**src/rtl/cphase_rotation_sequencer.sv**
```systemverilog
// Sequencer that applies a QFT controlled-phase R_k rotation in place over the amplitude memory:
// every amplitude whose control and target bits are both set is read, multiplied by the twiddle and written back.
module cphase_rotation_sequencer #(
  parameter int INT_WIDTH   = 8,
  parameter int FRAC_WIDTH  = 8,
  parameter int NUM_QUBITS  = 3,
  parameter int QIDX_WIDTH  = 2,
  parameter int MUL_TIMEOUT = 16
) (
  input  logic                                  clk,
  input  logic                                  rst_n,
  input  logic                                  cmd_valid,
  output logic                                  cmd_ready,
  input  logic [QIDX_WIDTH-1:0]                 cmd_ctrl,
  input  logic [QIDX_WIDTH-1:0]                 cmd_tgt,
  input  logic [2:0]                            cmd_k,
  output logic [NUM_QUBITS-1:0]                 mem_addr,
  output logic                                  mem_rd_en,
  input  logic signed [INT_WIDTH+FRAC_WIDTH-1:0] mem_rd_real,
  input  logic signed [INT_WIDTH+FRAC_WIDTH-1:0] mem_rd_imag,
  output logic                                  mem_wr_en,
  output logic signed [INT_WIDTH+FRAC_WIDTH-1:0] mem_wr_real,
  output logic signed [INT_WIDTH+FRAC_WIDTH-1:0] mem_wr_imag,
  output logic                                  mul_start,
  output logic signed [INT_WIDTH+FRAC_WIDTH-1:0] mul_a_real,
  output logic signed [INT_WIDTH+FRAC_WIDTH-1:0] mul_a_imag,
  output logic signed [INT_WIDTH+FRAC_WIDTH-1:0] mul_b_real,
  output logic signed [INT_WIDTH+FRAC_WIDTH-1:0] mul_b_imag,
  input  logic signed [INT_WIDTH+FRAC_WIDTH-1:0] mul_out_real,
  input  logic signed [INT_WIDTH+FRAC_WIDTH-1:0] mul_out_imag,
  input  logic                                  mul_done,
  output logic                                  busy,
  output logic                                  done,
  output logic                                  err
);

  localparam int DW = INT_WIDTH + FRAC_WIDTH;
  localparam int TW = $clog2(MUL_TIMEOUT) + 1;
  localparam int SH = 16 - FRAC_WIDTH;

  typedef enum logic [2:0] {
    IDLE, SCAN, LOAD, START, WAIT, WRITE, FINISH, ABORT
  } state_t;

  state_t                  state, state_d;
  logic [NUM_QUBITS-1:0]   idx;
  logic [QIDX_WIDTH-1:0]   ctrl_q, tgt_q;
  logic [TW-1:0]           wait_cnt;
  logic                    match, last, cmd_illegal;
  logic signed [DW-1:0]    tw_real, tw_imag;

  // Twiddles are kept as Q.16 constants and rounded to the amplitude's fractional width (FRAC_WIDTH <= 16).
  function automatic logic signed [DW-1:0] q16_to_fmt(input int v);
    int r;
    r = (v + ((1 <<< SH) >>> 1)) >>> SH;
    return DW'(r);
  endfunction

  always_comb begin
    tw_real = '0;
    tw_imag = '0;
    case (cmd_k)
      3'd1: begin tw_real = q16_to_fmt(-65536); tw_imag = q16_to_fmt(0);     end
      3'd2: begin tw_real = q16_to_fmt(0);      tw_imag = q16_to_fmt(65536); end
      3'd3: begin tw_real = q16_to_fmt(46341);  tw_imag = q16_to_fmt(46341); end
      3'd4: begin tw_real = q16_to_fmt(60547);  tw_imag = q16_to_fmt(25080); end
      default: ;
    endcase
  end

  assign cmd_illegal = (cmd_k == 3'd0) || (cmd_k > 3'd4) || (cmd_ctrl == cmd_tgt)
                     || (int'(cmd_ctrl) >= NUM_QUBITS) || (int'(cmd_tgt) >= NUM_QUBITS);
  assign match = idx[ctrl_q] & idx[tgt_q];
  assign last  = &idx;

  always_comb begin
    state_d   = state;
    cmd_ready = 1'b0;
    mem_addr  = '0;
    mem_rd_en = 1'b0;
    mem_wr_en = 1'b0;
    mul_start = 1'b0;
    busy      = 1'b0;
    done      = 1'b0;
    err       = 1'b0;
    case (state)
      IDLE: begin
        cmd_ready = 1'b1;
        if (cmd_valid) state_d = cmd_illegal ? ABORT : SCAN;
      end
      SCAN: begin
        busy = 1'b1;
        if (match) begin
          mem_addr  = idx;
          mem_rd_en = 1'b1;
          state_d   = LOAD;
        end else if (last) begin
          state_d = FINISH;
        end
      end
      LOAD: begin
        busy    = 1'b1;
        state_d = START;
      end
      START: begin
        busy      = 1'b1;
        mul_start = 1'b1;
        state_d   = WAIT;
      end
      WAIT: begin
        busy = 1'b1;
        if (mul_done) state_d = WRITE;
        else if (wait_cnt == TW'(MUL_TIMEOUT - 1)) state_d = ABORT;
      end
      WRITE: begin
        busy      = 1'b1;
        mem_addr  = idx;
        mem_wr_en = 1'b1;
        state_d   = last ? FINISH : SCAN;
      end
      FINISH: begin
        busy    = 1'b1;
        done    = 1'b1;
        state_d = IDLE;
      end
      ABORT: begin
        err     = 1'b1;
        state_d = IDLE;
      end
      default: state_d = IDLE;
    endcase
  end

  // Operands stay registered from LOAD until the next amplitude so the multiplier sees stable inputs in WAIT.
  always_ff @(posedge clk) begin
    if (!rst_n) begin
      state       <= IDLE;
      idx         <= '0;
      ctrl_q      <= '0;
      tgt_q       <= '0;
      wait_cnt    <= '0;
      mul_a_real  <= '0;
      mul_a_imag  <= '0;
      mul_b_real  <= '0;
      mul_b_imag  <= '0;
      mem_wr_real <= '0;
      mem_wr_imag <= '0;
    end else begin
      state <= state_d;
      case (state)
        IDLE: begin
          if (cmd_valid) begin
            ctrl_q     <= cmd_ctrl;
            tgt_q      <= cmd_tgt;
            idx        <= '0;
            mul_b_real <= tw_real;
            mul_b_imag <= tw_imag;
          end
        end
        SCAN: begin
          if (!match && !last) idx <= idx + 1'b1;
        end
        LOAD: begin
          mul_a_real <= mem_rd_real;
          mul_a_imag <= mem_rd_imag;
        end
        START: wait_cnt <= '0;
        WAIT: begin
          wait_cnt <= wait_cnt + 1'b1;
          if (mul_done) begin
            mem_wr_real <= mul_out_real;
            mem_wr_imag <= mul_out_imag;
          end
        end
        WRITE: begin
          if (!last) idx <= idx + 1'b1;
        end
        default: ;
      endcase
    end
  end

endmodule

```
**config.mk**
```make
export PLATFORM = ihp-sg13g2
export DESIGN_NAME = cphase_rotation_sequencer
export DESIGN_NICKNAME = d
export VERILOG_FILES = /design/src/rtl/cphase_rotation_sequencer.sv
export SDC_FILE = /design/constraint.sdc
export NUM_CORES = 1
export LEC_CHECK = 0
export BUFFER_PORTS_ARGS = -buffer_cell sg13g2_buf_2
export CAP_MARGIN = 15
export CORE_AREA = 18 18 169 135
export DETAILED_ROUTE_END_ITERATION = 16
export DIE_AREA = 0 0 187 153
export GPL_ROUTABILITY_DRIVEN = 0
export PLACE_DENSITY = 0.81
export SLEW_MARGIN = 20
export SYNTH_ARGS = -nofsm -noshare
export SYNTH_HDL_FRONTEND = slang
export SYNTH_SLANG_ARGS = --single-unit
```
**constraint.sdc**
```tcl
create_clock -name clk -period 1.1 [get_ports clk]
set_clock_uncertainty 0.05 [all_clocks]
set_input_delay 0.165 -clock clk [delete_from_list [all_inputs] [get_ports clk]]
set_output_delay 0.165 -clock clk [all_outputs]
set_load 0.02 [all_outputs]
```
Word-level counts from Yosys, hierarchy flattened --
Cells that the tools add are included.
Cells by class: equality and inequality tests 18, bitwise gates (word level) 1, magnitude comparators 5, muxes and demuxes 29, reduce and logical (&&, ||, !) cells 18, add/subtract/negate cells 2
Operator list (number):
- 16-bit case mux with 3 select lines | 1
- 3-bit 2-to-1 mux | 11
- 9-bit case mux with 3 select lines | 1
- 3-bit case mux with 7 select lines | 1
- 3-bit equality test, second input constant | 5
- 3-bit by 2-bit equality test with 1-bit output, second input constant | 4
- 1-bit 2-to-1 mux | 10
- 5-bit case mux with 2 select lines | 1
- 3-bit case mux with 3 select lines | 1
- 3-bit by 1-bit equality test with 1-bit output, second input constant | 2
- 3-bit logical NOT | 2
- 2-bit by 3-bit less-than comparator with 1-bit output, second input constant | 2
- 2-bit inequality test, second input constant | 3
- 3-bit inequality test, second input constant | 2
- 3-bit case mux with 2 select lines | 1
- 3-bit AND reduction | 2
- 6-bit OR reduction | 1
- 5-bit by 1-bit adder with 5-bit output, second input constant | 1
- 5-bit by 4-bit equality test with 1-bit output, second input constant | 1
- 1-bit binary-select mux with 2-bit select | 2
- 2-bit greater-or-equal comparator, second input constant | 2
- 1-bit logical OR | 4
- 2-bit AND reduction | 2
- 4-bit AND reduction | 1
- other kinds (9) | 10
Word-level totals: input bits 75, output and inout bits 106, logic and storage cells 84, register bits after elaboration 111

Logic depth before layout (Yosys ltp) --
Gate-level depths: netlist (run 1).
depth after elaboration 8, gate-level depth with buffers 7, mapped depth without buffers 6

Worst setup path before layout (run 1) --
Ideal clock, no wire load.
path type reg2reg, start register ctrl_q[0], end register idx[0], data required time 0.928 ns, setup slack -0.040 ns, period minus slack after synthesis 1.140 ns, data arrival time 0.969 ns, library setup time 0.122 ns, buffers on the path 1, cell stages (with the launch flop) 8, path through dfrbpq_1 or2_1 a22oi_1 o21ai_1 or2_1 buf_4 o21ai_1 mux2_1
Between the ends: longest elaborated chain between the ends 7
RTL lines:
- start, declared | RTL line 47 | logic [QIDX_WIDTH-1:0] ctrl_q, tgt_q;
- start signal, assigned | RTL line 153 | ctrl_q <= cmd_ctrl;
- 1-bit binary-select mux with 2-bit select | RTL line 73 | assign match = idx[ctrl_q] & idx[tgt_q];
- 1-bit 2-to-1 mux (not written as such) | RTL line 73
- 1-bit bitwise AND | RTL line 73
- 1-bit logical NOT | RTL line 161 | if (!match && !last) idx <= idx + 1'b1;
- 1-bit logical AND | RTL line 161
- 2-bit inequality test (no line)
- 4-bit AND reduction (no line)
- end signal, assigned | RTL line 161
- end signal, assigned | RTL line 176 | if (!last) idx <= idx + 1'b1;
- end, declared | RTL line 46 | logic [NUM_QUBITS-1:0] idx;
Every way passes these cells. The select of a mux whose other input is x is not followed. A chain may end at the register's enable or synchronous reset.

Worst setup path after layout (run 1) --
start register tgt_q[0], end output port mem_addr[0]
Between the ends: longest elaborated chain between the ends 5
RTL lines:
- start, declared | RTL line 47
- start signal, assigned | RTL line 154 | tgt_q <= cmd_tgt;
- 1-bit binary-select mux with 2-bit select | RTL line 73
- 1-bit 2-to-1 mux (not written as such) | RTL line 73
- 1-bit bitwise AND | RTL line 73
- 3-bit 2-to-1 mux | RTL line 93 | if (match) begin
- 3-bit case mux with 2 select lines | RTL line 86 | case (state)
- end, declared | RTL line 17 | output logic [NUM_QUBITS-1:0] mem_addr,
Every way passes these cells. The select of a mux whose other input is x is not followed.

==> results.yml, run 1 <==
finish:
  utilization_pct: 70.6
  most-common-layout-cells: "sg13g2_buf_2 (181), sg13g2_tiehi (84), sg13g2_dfrbpq_1 (79)"
  finish.instance_area_sq_mm: 0.0121
  final_cell_count_without_fillers: 817
  insertedDiodeCount: 0
  layout-area-overhead-vs-synth_pct: 60.0
  mostFrequentLayoutCell: "sg13g2_buf_2"
  nets: 879
  drive_above_1_share_pct: 33.0
critical_path:
  worstPathMaxFanout: 4
  worst_setup_path_start_kind: "flip-flop"
  r2r_start: "tgt_q[0]"
  crit_start: "tgt_q[0]"
  critical_path_required_ns: 0.88
  reg2reg_depth: 8
  timing_worst_setup_path_type: "flip-flop to primary output"
  worst-endpoint-arrival_ns: 1.20
  reg2reg_slack_ns: -0.07
  setup.worst_path.end_class: "primary output"
  r2r_end: "idx[2]"
  timing.critical_path.to: "mem_addr[0]"
sta:
  final_period_minus_worst_setup_slack_ns: 1.41
  timing.final.ws_setup_ns: -0.312
  fmax_ghz: 0.708
  setup_repair_after_global_routing_missed_its_margin: "true"
  finalMaxSlewViolations: 0
  final-setup-viol-count: 47
  worstMarginPinSlew_ns: 0.173
  worst_case_headroom_to_the_max_slew_limit_pct: 93.1
  setup-tns-final_ns: -2.52
  hold_viol_final: 0
  period_share_pct: 128
  drv_fanout: 1
drt:
  drc: 0
  wl_microns: 20000
  avgViaCountPerCell: 5.13
  wire_per_inst_microns: 24.4
  routed-via-count: 4195
  detailedRoute.firstIterationViolations: 175
  antenna_violating_nets_post_route: 0
  drt_first_pass_iters: 4
outcome:
  failed_checks: "fanout limit, setup timing"
  run_status: "finished with violations"
power:
  max-vdd-ir-drop_mv: 16.3
  power.share.combinational_pct: 31.6
  sequential_group_share_of_total_power_pct: 41.3
  total_leakage_power_nw: 416
  p_per_area_mw_per_mm2: 991
  power.switching_mw: 3.03
  swShare_pct: 25.4
  clk_network_pwr_share_pct: 27.1
  internal_power_mw: 8.92
synthesis:
  ys_warn_count: 1
  synth_cell_types: 31
  synth_top_area_share_pct: 54.6
  synth-seq-area-share_pct: 54.6
  yosysTopAreaCell: "sg13g2_dfrbpq_1"
  netlist_top_cells_area: "sg13g2_dfrbpq_1 (55%), sg13g2_mux2_1 (7.9%), sg13g2_a21oi_1 (6.6%), sg13g2_nand3_1 (5.4%), sg13g2_buf_1 (4.6%)"
  synth_cells: 440
  yosys_register_bits: 84
  post_synth.cell_area_avg_sq_um: 17.1
  synthesis.area_sq_mm: 0.00754
floorplan:
  initial_core_util_pct: 44.1
  ios: 181
  core_region_area_sq_mm: 0.0171
  placementRows: 30
  design.die.area_sq_mm: 0.0286
  chipWidth_microns: 187
  well_tap_count: 0
  die_y_microns: 153
hold_path:
  timing.hold.worst.class: "input port to flip-flop"
  number_of_cells_traversed_by_the_worst_hold_path: 3
clocking:
  worst_skew_pair.late_latency_ns: 0.29
  clock_sinks: 84
  cts.reportedPaths.clkPinSlew_ns: 0.03
  cts_tree: "built"
  cts_max_level: 4
  cts_inserted_buffers: 17
  root_buffer_selected_by_cts: "sg13g2_buf_8"
  number_of_buffers_on_the_longest_clock_path: 2
global_route:
  gr-total-overflow: 0
  global_route.usage.total_pct: 9.04
  grt_antenna_before_repair: 0
  grt_first_pass_wirelength_microns: 29400
  first_global_vias: 4298
  grt_max_degree: 17
placed_design:
  place.port_buffers: 171
  place_area_sq_mm: 0.0101
  placedCellCount: 738
  hpwlAfterDp_microns: 14800
job:
  cap_violations: 0
power groups by stage:
stage / clock network, mW / logic, mW / registers [mW]
after floorplan: 0 / 1.42 / 5.09
after global placement: 0 / 2.64 / 4.95
after detailed placement: 0 / 2.73 / 4.97
after CTS: 3.30 / 3.35 / 4.93
after global routing: 3.43 / 4.06 / 4.96
final: 3.24 / 3.78 / 4.93
how the worst min path moves through the flow:
stage                               start        endpoint
after floorplan                cmd_tgt[1]        tgt_q[1]
after global placement      mul_a_real[4]   mul_a_real[4]
after detailed placement   mul_a_real[11]  mul_a_real[11]
after CTS                  mem_rd_real[4]   mul_a_real[4]
after global routing      mem_rd_real[13]  mul_a_real[13]
final                     mem_rd_real[13]  mul_a_real[13]
per-layer routing:
| layer | global-route usage (%) | wire (microns) |
|---|---|---|
| Metal2 | 24.5 | 11900 |
| Metal3 | 12.6 | 7380 |
| Metal4 | 0.321 | 646 |
| Metal5 | 0 | 45 |
metrics by stage:
step | setup slack (ns) | power (mW) | hold WS, ns
after floorplan | -0.0291 | 6.51 | 0.224
after global placement | -0.0843 | 7.59 | 0.235
after detailed placement | -0.0994 | 7.69 | 0.238
after global routing | -0.396 | 12.4 | 0.00838
final | -0.312 | 11.9 | 0.0151
after CTS | -0.326 | 11.6 | 0.000735
worst max-delay path, cell delays in order, from the launching register on:
cell and delay, ns:
sg13g2_dfrbpq_2 0.19, sg13g2_or2_1 0.11, sg13g2_a22oi_1 0.08, sg13g2_o21ai_1 0.07, sg13g2_or2_1 0.15, sg13g2_a21oi_2 0.10, sg13g2_and2_2 0.13, sg13g2_buf_8 0.08
logic make-up after synthesis:
group                     count (synthesis)  synth area share, %
AOI/OAI and AO/OA                        74                 9.19
xor gates and xnor gates                  3                0.578
buffers and inverters                    67                 7.24
DFF                                      84                 54.6
muxes                                    33                 7.94
other                                     2                0.193
and+or+nand+nor                         177                 20.3
final cells by class:
type                       count  area [sq um]
inverter                       9          58.1
sequential                    84          4120
tie                           93           675
fill                         780          5030
timing repair buffer         312          3370
multi-input combinational    287          3000
clock buffer                  20           771
clock inverter                12          65.3
flip-flops by register name (all words and copies together), names as in the netlist, 3 cells and up:
signal,cells
idx,3
mem_wr_imag,16
mem_wr_real,16
mul_a_imag,16
mul_a_real,16
mul_b_imag,3
state,3
wait_cnt,5
cells in the mapped netlist, drive strengths merged:
cell type	count
nand2b	1
a221oi	3
or2	4
inv	9
xor2	2
tiehi	1
o21ai	14
and2	37
mux2	33
tielo	1
nand2	48
a21o	1
nor2b	3
nand3	45
nor4	4
a21oi	55
a22oi	1
buf	58
nor3	10
xnor2	1
nor2	19
and3	1
nand4	4
dfrbpq	84
and4	1
what timing repair did:
item	in CTS	in global routing
setup endpoints to repair	52	78
hold buffers	24	2
endpoints found under the hold margin	24	2
setup buffers	26	5
pin swaps	17	28
resized for setup	46	38
No activity file was read; power rests on OpenSTA's default activity.
==> inputs of run 2 (changes only) <==
Settings changed: CORE_AREA 18 18 169 135 to 18 18 167 133, CTS_BUF_LIST set to sg13g2_buf_8, DIE_AREA 0 0 187 153 to 0 0 185 151, PLACE_DENSITY 0.81 to 0.83, SLEW_MARGIN 20 to unset.
==> run 2 against run 1 <==
Effect of this change: the run still ends with fanout limit, setup timing unresolved; core utilization is 6.1 points lower; routed wire length is 7.9% lower; combinational power is 19% lower; final cell count is 5.5% lower; flip-flop and latch count stayed put; critical path type unchanged; critical endpoint is now mem_addr[1]; highest routed layer is now Metal4.
==> results.yml, run 2 (same netlist as run 1, synthesis figures left out) <==
floorplan:
  placementRows: 30
  initial_core_util_pct: 44.8
  chipWidth_microns: 185
  die_y_microns: 151
  core_region_area_sq_mm: 0.0168
  ios: 181
  well_tap_count: 0
  design.die.area_sq_mm: 0.0279
sta:
  hold_viol_final: 0
  drv_fanout: 1
  timing.final.ws_setup_ns: -0.281
  setup_repair_after_global_routing_missed_its_margin: "true"
  setup-tns-final_ns: -1.94
  worstMarginPinSlew_ns: 0.188
  period_share_pct: 126
  final-setup-viol-count: 11
  worst_case_headroom_to_the_max_slew_limit_pct: 92.5
  finalMaxSlewViolations: 0
  final_period_minus_worst_setup_slack_ns: 1.38
  fmax_ghz: 0.724
clocking:
  number_of_buffers_on_the_longest_clock_path: 2
  cts.reportedPaths.clkPinSlew_ns: 0.03
  cts_max_level: 4
  clock_sinks: 84
  cts_hold_buffers: 0
  cts_tree: "built"
  root_buffer_selected_by_cts: "sg13g2_buf_8"
  worst_skew_pair.late_latency_ns: 0.22
  cts_inserted_buffers: 17
drt:
  detailedRoute.firstIterationViolations: 230
  wire_per_inst_microns: 23.8
  wl_microns: 18400
  avgViaCountPerCell: 5.09
  routed-via-count: 3932
  antenna_violating_nets_post_route: 0
  drc: 0
  drt_first_pass_iters: 4
finish:
  final-seq-area_sq_mm: 0.00412
  drive_above_1_share_pct: 33.2
  most-common-layout-cells: "sg13g2_buf_2 (186), sg13g2_tiehi (84), sg13g2_dfrbpq_1 (79)"
  utilization_pct: 64.5
  nets: 834
  layout-area-overhead-vs-synth_pct: 43.9
  nFillCells: 893
  multi_input_area_sq_mm: 0.00296
  insertedDiodeCount: 0
  mostFrequentLayoutCell: "sg13g2_buf_2"
critical_path:
  worst-endpoint-arrival_ns: 1.17
  setup.worst_path.end_class: "primary output"
  critical_path_required_ns: 0.88
  timing_worst_setup_path_type: "flip-flop to primary output"
  worst_setup_path_start_kind: "flip-flop"
  worstPathMaxFanout: 4
power:
  total_leakage_power_nw: 438
  p_per_area_mw_per_mm2: 920
  max-vdd-ir-drop_mv: 17.9
global_route:
  grt_max_degree: 17
  grt_first_pass_wirelength_microns: 27400
  grt.metal3_usage_pct: 11.7
  gr-total-overflow: 0
  global_route.usage.total_pct: 8.69
  globalRoute.busiestLayer: "Metal2"
  grt_antenna_before_repair: 0
  first_global_vias: 3989
  grt_use_metal4_pct: 0
  grt.metal2_usage_pct: 24.7
placed_design:
  hpwlAfterDp_microns: 14500
  pre_cts_slack_ns: -0.112
  place.port_buffers: 171
job:
  cap_violations: 0
outcome:
  run_status: "finished with violations"
  failed_checks: "fanout limit, setup timing"
hold_path:
  timing.hold.worst.class: "input port to flip-flop"
## run 2: final cells by class
type,instances,area share [%]
inverters,9,0.519
clock inverters,15,0.753
multi-input cells,287,27.3
tie cells,93,6.22
flip-flops and latches,84,38.0
clock buffers,17,3.70
repair buffers,267,23.5
## run 2: final timing paths
| check | cells past startpoint | slack (ns) | endpoint | from |
|---|---|---|---|---|
| max | 7 | -0.28 | mem_addr[1] | ctrl_q[0] |
| min | 3 | 0.06 | mul_a_real[3] | mem_rd_real[3] |
| max reg2reg | 9 | -0.20 | idx[1] | ctrl_q[0] |
| min reg2reg | 2 | 0.24 | mul_a_real[1] | mul_a_real[1] |
## run 2: repair_timing
item | CTS | global route
resized for setup | 30 | 27
endpoints found under the setup margin | 52 | 67
gates cloned | 0 | 0
setup buffers | 16 | 8
pin swaps | 13 | 12
## run 2: power by group
part | internal [mW] | total, mW | switching [mW]
registers | 4.74 | 4.93 | 0.187
logic | 1.40 | 3.07 | 1.67
clock network | 1.17 | 1.99 | 0.819
## run 2: stage by stage
step           hold slack, ns  cell area (sq um)  power [mW]  std cells
5_1_grt                0.0297              10800        10.5        772
4_1_cts                0.0441              10700        9.78        769
2_1_floorplan           0.224               8210        6.51        531
3_5_place_dp            0.238               9900        7.50        722
3_3_place_gp            0.236               9900        7.40        722
6_report               0.0586              10800        9.98        772
## run 2: metal layers
layer / wire length (microns) / up-vias
Metal2: 11100 / 1739
Metal1: - / 2098
Metal4: 525 / 0
Metal5: 0 / -
Metal3: 6720 / 95
## run 2: critical path: stages (launching register included)
cell             delay (ns)
sg13g2_dfrbpq_2        0.19
sg13g2_nand2b_2        0.10
sg13g2_a22oi_1         0.09
sg13g2_o21ai_1         0.08
sg13g2_or2_2           0.18
sg13g2_a21oi_2         0.09
sg13g2_and2_2          0.13
sg13g2_buf_8           0.08
